--- src/rtl/contador_multi.sv ---
// contador_multi: per-channel data-change event counters with sticky overflow and registered readout
module contador_multi #(
    parameter int NCH = 4,
    parameter int DW  = 12,
    parameter int CW  = 16,
    parameter int SAT = 0,
    localparam int SW = (NCH > 1) ? $clog2(NCH) : 1
) (
    input  logic              clk,
    input  logic              reset,
    input  logic [NCH*DW-1:0] data_in,
    input  logic [NCH-1:0]    en,
    input  logic [NCH-1:0]    clr,
    input  logic              rd_req,
    input  logic [SW-1:0]     rd_sel,
    output logic [NCH*CW-1:0] cuenta,
    output logic [NCH-1:0]    ovf,
    output logic              rd_valid,
    output logic [CW-1:0]     rd_data,
    output logic              rd_ovf,
    output logic              rd_err
);
    logic [NCH*DW-1:0] det;
    logic [CW-1:0]     cnt_a [NCH];
    logic              sel_hit;
    logic [CW-1:0]     sel_cnt;
    logic              sel_ovf;

    always_ff @(posedge clk)
        det <= reset ? '0 : data_in;

    for (genvar k = 0; k < NCH; k++) begin : g_ch
        logic [CW-1:0] c;
        logic          o;
        logic          chg;
        logic          top;
        assign chg = det[k*DW +: DW] != data_in[k*DW +: DW];
        assign top = &c;
        always_ff @(posedge clk) begin
            if (reset || clr[k]) begin
                c <= '0;
                o <= 1'b0;
            end else if (chg && en[k]) begin
                c <= top ? ((SAT != 0) ? c : '0) : c + CW'(1);
                o <= o | top;
            end
        end
        assign cuenta[k*CW +: CW] = c;
        assign ovf[k]             = o;
        assign cnt_a[k]           = c;
    end

    always_comb begin
        sel_hit = 1'b0;
        sel_cnt = '0;
        sel_ovf = 1'b0;
        for (int i = 0; i < NCH; i++) begin
            if (rd_sel == SW'(i)) begin
                sel_hit = 1'b1;
                sel_cnt = cnt_a[i];
                sel_ovf = ovf[i];
            end
        end
    end

    always_ff @(posedge clk) begin
        if (reset) begin
            rd_valid <= 1'b0;
            rd_data  <= '0;
            rd_ovf   <= 1'b0;
            rd_err   <= 1'b0;
        end else begin
            rd_valid <= rd_req;
            rd_data  <= (rd_req && sel_hit) ? sel_cnt : '0;
            rd_ovf   <= rd_req && sel_hit && sel_ovf;
            rd_err   <= rd_req && !sel_hit;
        end
    end
endmodule
--- config.mk ---
export PLATFORM = ihp-sg13g2
export DESIGN_NAME = contador_multi
export DESIGN_NICKNAME = d
export VERILOG_FILES = /design/src/rtl/contador_multi.sv
export SDC_FILE = /design/constraint.sdc
export NUM_CORES = 1
export LEC_CHECK = 0
export BUFFER_PORTS_ARGS = -buffer_cell sg13g2_buf_1
export CAP_MARGIN = 20
export CORE_MARGIN = 24
export CORE_UTILIZATION = 45
export CTS_BUF_LIST = sg13g2_buf_2 sg13g2_buf_4 sg13g2_buf_8
export CTS_CLUSTER_DIAMETER = 60
export DETAILED_ROUTE_END_ITERATION = 6
export PLACE_DENSITY = 0.68
export SETUP_SLACK_MARGIN = 0.05
export SLEW_MARGIN = 20
export SYNTH_ARGS = -nofsm -noshare
export SYNTH_HDL_FRONTEND = slang
export SYNTH_SLANG_ARGS = --single-unit
--- constraint.sdc ---
create_clock -name clk -period 1.8 [get_ports clk]
set_clock_uncertainty 0.2 [all_clocks]
set_input_delay 0 -clock clk [delete_from_list [all_inputs] [get_ports clk]]
set_output_delay 0 -clock clk [all_outputs]
set_load 0.03 [all_outputs]
==> results of run 1 <==
final cells by class:
| type | instances | area [um^2] |
|---|---|---|
| inverter | 8 | 43.5 |
| fill | 1371 | 10200 |
| tie | 135 | 980 |
| clock inverter | 6 | 32.7 |
| multi-input combinational | 465 | 5360 |
| clock buffer | 49 | 1160 |
| sequential | 134 | 6560 |
| timing repair buffer | 281 | 2730 |
flip-flops by register name, indices dropped and copies added (netlist names):
name	count
rd_ovf	1
rd_data	16
rd_valid	1
det	48
g_ch.o	4
g_ch.c	64
placed cells by master, fill, tap and decap left out, types with 14 or more instances in the layout:
master	instances
sg13g2_nor2_1	17
sg13g2_buf_8	49
sg13g2_nor2b_1	49
sg13g2_o21ai_1	56
sg13g2_xnor2_1	24
sg13g2_a21oi_1	52
sg13g2_tiehi	134
sg13g2_buf_1	203
sg13g2_xor2_1	24
sg13g2_nand4_1	30
sg13g2_nand3_1	31
sg13g2_dlygate4sd3_1	76
sg13g2_or3_1	41
sg13g2_inv_1	14
sg13g2_mux4_1	17
sg13g2_and2_1	43
sg13g2_nand2_1	21
sg13g2_dfrbpq_1	134
how the worst min path moves through the flow:
stage | from | to | slack, ps | cells past startpoint
finish | reset | g_ch[2].o$_SDFFE_PP0P_ | -10 | 3
global route | data_in[14] | det[14]$_SDFF_PP0_ | 20 | 3
CTS | data_in[2] | det[2]$_SDFF_PP0_ | 10 | 3
detailed placement | data_in[44] | det[44]$_SDFF_PP0_ | -30 | 2
global placement | data_in[23] | det[23]$_SDFF_PP0_ | -30 | 2
floorplan | data_in[0] | det[0]$_SDFF_PP0_ | -110 | 1
tightest hold or removal path, stage by stage:
cell and delay (ps):
sg13g2_buf_1 180, sg13g2_nor2_1 150, sg13g2_a21o_1 130
power groups by stage:
stage          registers [W]  logic [W]  clock network [W]
2_1_floorplan        0.00414   0.000209                  0
3_3_place_gp         0.00414   0.000286                  0
3_5_place_dp         0.00414   0.000289                  0
4_1_cts              0.00411   0.000388            0.00302
5_1_grt              0.00411   0.000435            0.00318
6_report             0.00411   0.000397            0.00298
layer usage:
layer | GRT usage [%] | up-vias | routed length, um
Metal5 | 0 | - | 0
Metal4 | 0.290 | 0 | 1230
Metal3 | 13.5 | 144 | 12900
Metal2 | 20.8 | 2662 | 14600
Metal1 | - | 3167 | -
cells by family after synthesis:
| group | share of synthesized area (%) |
|---|---|
| and+or+nand+nor | 22.6 |
| DFF | 52.5 |
| AOI/OAI and AO/OA | 8.36 |
| buffers and inverters | 4.46 |
| xor gates and xnor gates | 5.58 |
| muxes | 6.35 |
| other | 0.116 |
through the flow:
stage               total power (W)  hold WS [ps]
global placement            0.00443         -31.6
floorplan                   0.00435          -110
detailed placement          0.00443         -28.1
CTS                         0.00752          11.3
finish                      0.00749         -10.3
global route                0.00773          21.0
==> flow_summary.yaml, run 1 <==
setup_path:
  worst-endpoint-required_ps: 1770
  r2r-start: "g_ch[1].c[2]$_SDFFE_PP0P_"
  worstPathCellList: "nand4_1 > nor4_2 > nand4_1 > or3_1 > a21oi_2"
  critical-path-top-delay-family: "simple AND/OR/NAND/NOR gates"
  timing.critical_path.slowest_stage_cell: "sg13g2_dfrbpq_1"
  critical_path_cell_count: 5
  timing.rr.end: "g_ch[1].c[14]$_SDFFE_PP0P_"
  timing.critical_path.slowest_cell_delay_ps: 280
  timing.critical_path.to: "g_ch[1].c[14]$_SDFFE_PP0P_"
  worst-path-max-fanout: 8
  reg2reg_slack_ps: 240
  worstSetupEndpointType: "register"
  timing.critical_path.buf_inv: 0
  reg2regPathDepth: 5
  critPathArrivalTime_ps: 1540
  critical_path.startpoint: "g_ch[1].c[2]$_SDFFE_PP0P_"
  critical-path-top-cell-by-count: "sg13g2_nand4_1"
  startpoint_type: "register"
  timing.setup.critical_path_class: "register to register"
clock_network:
  tritoncts_num_sinks: 134
  cts_tree: "built"
  post_cts_resize_count: 0
  htreeDepth: 5
  hold_buffer_count_at_cts: 76
  worst_skew_pair.late_latency_ps: 300
  post-cts-setup-buffers: 0
  cts.reportedPaths.clkPinSlew_ps: 20
  cts_buffer_depth: 3
  clk_root_buffer_cell: "sg13g2_buf_8"
  numCtsBuffers: 49
timing:
  setup_tns_ps: 0
  post-route-worst-setup-slack_ps: 237
  period_minus_slack_ps: 1560
  final.period_utilization_pct: 86.8
  achievable-frequency_mhz: 640
  final_max_slew_viol_count: 0
  hold_viol_final: 2
  drv_fanout: 1
  timing.hold.ws_ps: -10.3
  rsz0062_at_grt: "no"
  final-setup-viol-count: 0
  worst_pin_slew_ps: 368
  relSlewSlack_pct: 85.3
global_route:
  grt_antenna_before_repair: 0
  combined_global_route_utilization_of_all_metal_layers_pct: 8.44
  first_pass_grt_wire_length_mm: 43.4
  globalRoute.totalOverflow: 0
  grt_start_max_net_pins: 17
  via_count_of_the_first_global_routing_pass: 6183
floorplan:
  design.die.area_um2: 46100
  dieHeight_um: 215
  dieWidth_um: 215
  start_util_pct: 46.2
  ioPinCount: 148
  core_region_area_um2: 27100
  tap_cell_count: 0
  cell_row_count: 43
layout:
  finish.utilization_pct: 62.3
  synthToLayoutAreaGrowth_pct: 35.0
  final_layout_size_suffix_gt1_share_pct: 5.01
  insertedDiodeCount: 0
  post_layout_nonfiller_instances: 1078
  num-nets-final: 1135
  design_area_um2: 16900
run_status:
  outcome: "finished with violations"
  violations: "hold timing, fanout limit"
synthesis:
  cell_variety_after_synth: 32
  synth_common_cells: "134 x sg13g2_dfrbpq_1, 56 x sg13g2_o21ai_1, 52 x sg13g2_a21oi_1, 49 x sg13g2_nor2b_1, 43 x sg13g2_and2_1"
  synth-seq-cells: 134
  primary_ff_master_synth: "sg13g2_dfrbpq_1"
  yosysTopAreaCellShare_pct: 52.5
  netlist_top_cells_area: "sg13g2_dfrbpq_1 53%, sg13g2_mux4_1 5.2%, sg13g2_or3_1 4.2%"
  ys_seq_area_share_pct: 52.5
  netlist_instances: 668
  post_synthesis_cell_area_um2: 12500
  yosys.area.top_type: "sg13g2_dfrbpq_1"
  synthesis.yosys.warnings: 1
  synth.avg_cell_area_um2: 18.7
  yosys.cell_count.top_type: "sg13g2_dfrbpq_1"
routing:
  routed_antenna_nets: 0
  drtPass1Iterations: 4
  total_via_count_in_the_routed_design: 5973
  routed_length_per_placed_instance_um: 26.6
  detail_route.iter0.violations: 333
  totalWireLength_mm: 28.7
  vias_per_cell: 5.54
  drcViolationCount: 0
place:
  gpl.final_weighted_congestion: 0.553
  place.detailed.hpwl_mm: 21.5
  pre_cts_ws_ps: 277
  placement.io_buffers: 146
  placed_cells_incl_taps: 947
  placedInstanceArea_um2: 14400
pwr:
  pwr-share-comb_pct: 5.3
  p_leak_nw: 741
  internal_power_w: 0.00632
  peakVddDrop_uv: 5240
  power.switching_fraction_pct: 15.6
  power.net_switching_w: 0.00117
  power.share.clock_pct: 39.8
  p_per_area_nw_per_um2: 444
  power_frac_seq_pct: 54.9
min_path:
  hold_path_class: "input pin to register"
run:
  cap_violations: 0
No activity file was read; power rests on OpenSTA's default activity.
==> run 2: changes to the inputs <==
--- a/config.mk
+++ b/config.mk
@@ -5,13 +5,14 @@
 export SDC_FILE = /design/constraint.sdc
 export NUM_CORES = 1
 export LEC_CHECK = 0
-export BUFFER_PORTS_ARGS = -buffer_cell sg13g2_buf_1
+export BUFFER_PORTS_ARGS = -buffer_cell sg13g2_buf_2
 export CAP_MARGIN = 20
 export CORE_MARGIN = 24
 export CORE_UTILIZATION = 45
 export CTS_BUF_LIST = sg13g2_buf_2 sg13g2_buf_4 sg13g2_buf_8
 export CTS_CLUSTER_DIAMETER = 60
 export DETAILED_ROUTE_END_ITERATION = 6
+export HOLD_SLACK_MARGIN = 0.05
 export PLACE_DENSITY = 0.68
 export SETUP_SLACK_MARGIN = 0.05
 export SLEW_MARGIN = 20
==> flow_summary.yaml, run 2 (synthesis results as in run 1) <==
floorplan:
  ioPinCount: 148
  core_region_area_um2: 27100
  design.die.area_um2: 46100
  cell_row_count: 43
  dieHeight_um: 215
  tap_cell_count: 0
  start_util_pct: 46.2
  dieWidth_um: 215
layout:
  synthToLayoutAreaGrowth_pct: 42.8
  max_flop_register: "g_ch.c"
  multiInputGateArea_um2: 5380
  flip_flop_count_of_the_largest_register_after_layout: 64
  design_area_um2: 17800
  insertedDiodeCount: 0
  final_common_cell: "sg13g2_buf_2"
  num-nets-final: 1176
  layout.area.seq_um2: 6560
  fillers: 1276
  most_used_cells_in_the_layout_excluding_fill_and_tap_cells: "148 x sg13g2_buf_2, 134 x sg13g2_dfrbpq_1, 134 x sg13g2_tiehi, 119 x sg13g2_dlygate4sd3_1, 56 x sg13g2_o21ai_1"
  final_layout_size_suffix_gt1_share_pct: 18.1
  layout_top_registers: "g_ch.c x64, det x48, rd_data x16"
place:
  placement.io_buffers: 146
  place.detailed.hpwl_mm: 21.4
  gpl.final_weighted_congestion: 0.556
  placedInstanceArea_um2: 14700
routing:
  routed_antenna_nets: 0
  drtPass1Iterations: 4
  drcViolationCount: 0
  totalWireLength_mm: 30.3
  routed_length_per_placed_instance_um: 27.0
  vias_per_cell: 5.41
  detail_route.iter0.violations: 387
  total_via_count_in_the_routed_design: 6056
setup_path:
  timing.critical_path.slowest_cell_delay_ps: 380
  timing.setup.critical_path_class: "register to register"
  worst-path-max-fanout: 7
  worst-endpoint-required_ps: 1780
  startpoint_type: "register"
  worstSetupEndpointType: "register"
  critPathArrivalTime_ps: 1650
  worstPathCellList: "xor2_1 > nor4_1 > nand3_1 > buf_2 > buf_1 > nand3b_1 > a21oi_1 > dlygate4sd3_1"
  timing.critical_path.slowest_stage_cell: "sg13g2_dlygate4sd3_1"
clock_network:
  cts_buffer_depth: 3
  worst_skew_pair.late_latency_ps: 310
  numCtsBuffers: 49
  htreeDepth: 5
  clk_root_buffer_cell: "sg13g2_buf_8"
  cts.reportedPaths.clkPinSlew_ps: 30
  cts_tree: "built"
  tritoncts_num_sinks: 134
pwr:
  p_per_area_nw_per_um2: 425
  p_leak_nw: 714
  peakVddDrop_uv: 7100
run_status:
  outcome: "finished with violations"
  violations: "fanout limit"
global_route:
  grt_start_max_net_pins: 17
  globalRoute.totalOverflow: 0
  via_count_of_the_first_global_routing_pass: 6409
  grt_antenna_before_repair: 0
  first_pass_grt_wire_length_mm: 45.5
  combined_global_route_utilization_of_all_metal_layers_pct: 8.87
timing:
  achievable-frequency_mhz: 600
  rsz0062_at_grt: "no"
  final_max_slew_viol_count: 0
  final.period_utilization_pct: 92.5
  period_minus_slack_ps: 1670
  worst_pin_slew_ps: 371
  relSlewSlack_pct: 85.2
  final-setup-viol-count: 0
  drv_fanout: 1
  hold_viol_final: 0
  setup_tns_ps: 0
  timing.hold.ws_ps: 155
min_path:
  hold_path_class: "input pin to register"
run:
  cap_violations: 0
-- run 2: cell types whose count changed in the layout (fill, tap and decap cells not counted) --
cell / delta
sg13g2_nor4_2: +2
sg13g2_buf_1: -148
sg13g2_nor4_1: -2
sg13g2_buf_2: +146
sg13g2_dlygate4sd3_1: +43
-- run 2: routing by layer --
metal | track usage [%] | vias up | wire (um)
Metal3 | 13.8 | 104 | 13300
Metal5 | 0 | - | 0
Metal1 | - | 3240 | -
Metal4 | 0.513 | 0 | 848
Metal2 | 22.1 | 2712 | 16100
-- run 2: layout make-up --
cell class	count	area share [%]
clock buffers	49	6.48
repair buffers	322	20.7
tie cells	135	5.49
clock inverters	6	0.183
multi-input cells	465	30.2
inverters	8	0.244
flip-flops and latches	134	36.8
-- run 2: repair_timing --
item,4_1_cts,5_1_grt
setup endpoints to repair,0,1
setup buffers,0,0
hold buffers,119,0
resized for setup,0,4
endpoints found under the hold margin,132,0
-- run 2: path summary, 6_finish.rpt --
path,startpoint,endpoint,slack (ps),cells after the start
worst max register to register,det[28]$_SDFF_PP0_,g_ch[2].c[0]$_SDFFE_PP0P_,130,8
worst min-delay path,clr[1],g_ch[1].o$_SDFFE_PP0P_,160,5
worst max-delay path,det[28]$_SDFF_PP0_,g_ch[2].c[0]$_SDFFE_PP0P_,130,8
worst min register to register,g_ch[1].c[6]$_SDFFE_PP0P_,g_ch[1].c[6]$_SDFFE_PP0P_,160,2
-- run 2: worst max-delay path, delay by kind of cell, from the launching register on --
family,cells,cell delay [ps]
buffers and inverters,3,620
and+or+nand+nor,3,390
DFF,1,170
xor gates and xnor gates,1,100
AOI/OAI and AO/OA,1,60
-- run 2: power breakdown --
part / internal [W] / switching, W
clock: 0.00200 / 0.000989
combinational: 0.000291 / 0.000189
sequential: 0.00409 / 0.0000191
total: 0.00638 / 0.00120
-- run 2: per-stage QoR --
step | total power, W | util (%) | instances | setup WS (ps)
2_1_floorplan | 0.00435 | - | 801 | 247
3_3_place_gp | 0.00444 | 54.2 | 945 | 239
3_5_place_dp | 0.00445 | 54.2 | 945 | 216
4_1_cts | 0.00758 | 65.8 | 1119 | 70.4
5_1_grt | 0.00780 | 65.9 | 1119 | 53.5
6_report | 0.00758 | 65.9 | 1119 | 135
==> run 3: changes to the inputs <==
--- a/config.mk
+++ b/config.mk
@@ -13,7 +13,7 @@
 export CTS_CLUSTER_DIAMETER = 60
 export DETAILED_ROUTE_END_ITERATION = 6
 export HOLD_SLACK_MARGIN = 0.05
-export PLACE_DENSITY = 0.68
+export PLACE_DENSITY = 0.71
 export SETUP_SLACK_MARGIN = 0.05
 export SLEW_MARGIN = 20
 export SYNTH_ARGS = -nofsm -noshare
==> constraint.sdc (replaced) <==
create_clock -name clk -period 1.5 [get_ports clk]
set_clock_uncertainty 0.2 [all_clocks]
set_input_delay 0 -clock clk [delete_from_list [all_inputs] [get_ports clk]]
set_output_delay 0 -clock clk [all_outputs]
set_load 0.03 [all_outputs]
==> flow_summary.yaml, run 3 (synthesis results as in run 1) <==
floorplan:
  tap_cell_count: 0
  design.die.area_um2: 46100
  core_region_area_um2: 27100
  start_util_pct: 46.2
  dieWidth_um: 215
  cell_row_count: 43
  ioPinCount: 148
  dieHeight_um: 215
layout:
  insertedDiodeCount: 0
  final_common_cell: "sg13g2_buf_2"
  max_flop_register: "g_ch.c"
  layout_top_registers: "g_ch.c x64, det x48, rd_data x16"
  synthToLayoutAreaGrowth_pct: 47.1
  flip_flop_count_of_the_largest_register_after_layout: 64
  design_area_um2: 18400
  most_used_cells_in_the_layout_excluding_fill_and_tap_cells: "158 x sg13g2_buf_2, 134 x sg13g2_tiehi, 126 x sg13g2_dfrbpq_1, 124 x sg13g2_dlygate4sd3_1, 81 x sg13g2_buf_1"
  post_layout_nonfiller_instances: 1166
  num-nets-final: 1222
  fillers: 1214
  final_layout_size_suffix_gt1_share_pct: 20.2
clock_network:
  numCtsBuffers: 49
  tritoncts_num_sinks: 134
  cts.reportedPaths.clkPinSlew_ps: 30
  cts_buffer_depth: 3
  cts_tree: "built"
  htreeDepth: 5
  worst_skew_pair.late_latency_ps: 300
  clk_root_buffer_cell: "sg13g2_buf_8"
setup_path:
  worst-path-max-fanout: 4
  timing.critical_path.slowest_cell_delay_ps: 220
  timing.setup.critical_path_class: "register to register"
  critPathArrivalTime_ps: 1410
  timing.critical_path.buf_inv: 0
  timing.critical_path.slowest_stage_cell: "sg13g2_and4_1"
  critical-path-top-delay-family: "simple AND/OR/NAND/NOR gates"
  startpoint_type: "register"
  worstSetupEndpointType: "register"
  worstPathCellList: "and4_1 > and4_1 > nand3_1 > nor3_2 > mux2_1"
  worst-endpoint-required_ps: 1490
  critical-path-top-cell-by-count: "sg13g2_and4_1"
routing:
  routed-wl-metal4_um: 738
  drt-metal2-wl_mm: 17.1
  routed_length_per_placed_instance_um: 27.4
  routed_antenna_nets: 0
  drcViolationCount: 0
  drtPass1Iterations: 4
  metal3_length_mm: 14.1
  totalWireLength_mm: 31.9
  vias_per_cell: 5.51
  total_via_count_in_the_routed_design: 6428
  detail_route.iter0.violations: 241
timing:
  drv_fanout: 1
  setup_tns_ps: 0
  final-setup-viol-count: 0
  final.period_utilization_pct: 94.6
  worst_pin_slew_ps: 250
  achievable-frequency_mhz: 704
  rsz0062_at_grt: "yes"
  period_minus_slack_ps: 1420
  relSlewSlack_pct: 90.0
  final_max_slew_viol_count: 0
  hold_viol_final: 0
global_route:
  busiest_layer: "Metal2"
  globalRoute.totalOverflow: 0
  metal3_usage_pct: 15.1
  combined_global_route_utilization_of_all_metal_layers_pct: 9.30
  via_count_of_the_first_global_routing_pass: 6471
  grt_use_metal2_pct: 22.9
  first_pass_grt_wire_length_mm: 47.7
  grt_antenna_before_repair: 0
  global_route.usage.metal4_pct: 0.0484
  grt_start_max_net_pins: 17
min_path:
  hold_path_class: "input pin to register"
pwr:
  peakVddDrop_uv: 10700
  report.power.total_w: 0.00915
  p_leak_nw: 698
  p_per_area_nw_per_um2: 498
run_status:
  outcome: "finished with violations"
  violations: "fanout limit"
run:
  cap_violations: 0
place:
  gpl.final_weighted_congestion: 0.528
  placement.io_buffers: 146
  placedInstanceArea_um2: 15000
  placed_cells_incl_taps: 979
  place.detailed.hpwl_mm: 21.9
==> run 3: cell count changes in the layout (fill, tap and decap cells not counted), moves of 4 or more <==
cell,delta
sg13g2_buf_1,+26
sg13g2_buf_2,+10
sg13g2_dfrbpq_1,-8
sg13g2_dfrbpq_2,+8
sg13g2_dlygate4sd3_1,+5
sg13g2_nor3_1,-4
sg13g2_nor3_2,+4
==> run 3: worst paths after layout <==
check                           cells after the start  slack (ps)                 startpoint                    endpoint
worst min-delay path                                4         110                      en[2]   g_ch[2].c[0]$_SDFFE_PP0P_
worst min register to register                      2         130  g_ch[2].c[9]$_SDFFE_PP0P_   g_ch[2].c[9]$_SDFFE_PP0P_
worst max-delay path                                5          80  g_ch[3].c[8]$_SDFFE_PP0P_  g_ch[3].c[15]$_SDFFE_PP0P_
worst max register to register                      5          80  g_ch[3].c[8]$_SDFFE_PP0P_  g_ch[3].c[15]$_SDFFE_PP0P_
==> run 3: where the power goes <==
| part | internal [W] | switching [W] |
|---|---|---|
| logic | 0.000358 | 0.000247 |
| clock network | 0.00241 | 0.00120 |
| registers | 0.00491 | 0.0000214 |
==> run 3: worst reg2reg max path: cells and delay by family (launching register included) <==
kind | cells | stage delay (ps)
flops | 1 | 180
mux | 1 | 180
simple gates | 4 | 740
==> run 3: layout make-up <==
| class | instances | area (um^2) | share of cell area (%) |
|---|---|---|---|
| clock buffer | 50 | 1160 | 6.34 |
| clock inverter | 6 | 32.7 | 0.178 |
| multi-input combinational | 465 | 5430 | 29.5 |
| timing repair buffer | 368 | 4150 | 22.6 |
| sequential | 134 | 6580 | 35.8 |
| inverter | 8 | 43.5 | 0.237 |
| tie | 135 | 980 | 5.33 |
==> run 3: metal layers <==
metal   share of wire (%)  vias to the layer above
Metal5                  0                        -
Metal4                2.3                        0
Metal3                 44                      141
Metal2                 53                     2949
Metal1                  -                     3338
==> run 3: what timing repair did <==
| item | in CTS | in global routing |
|---|---|---|
| gates resized for setup | 3 | 20 |
| hold buffers | 124 | 0 |
| pin swaps | 0 | 10 |
| hold endpoints to repair | 134 | 0 |
| setup endpoints to repair | 15 | 53 |
| setup buffers | 0 | 7 |
==> run 3: through the flow <==
stage | util (%) | setup slack (ps) | hold WS, ps
after global placement | 55.4 | 50.7 | -36.6
after CTS | 67.3 | 53.8 | 85.0
after floorplan | - | 34.6 | -110
final | 67.9 | 80.3 | 105
after global routing | 67.9 | 35.4 | 87.6
after detailed placement | 55.4 | 20.8 | -35.1
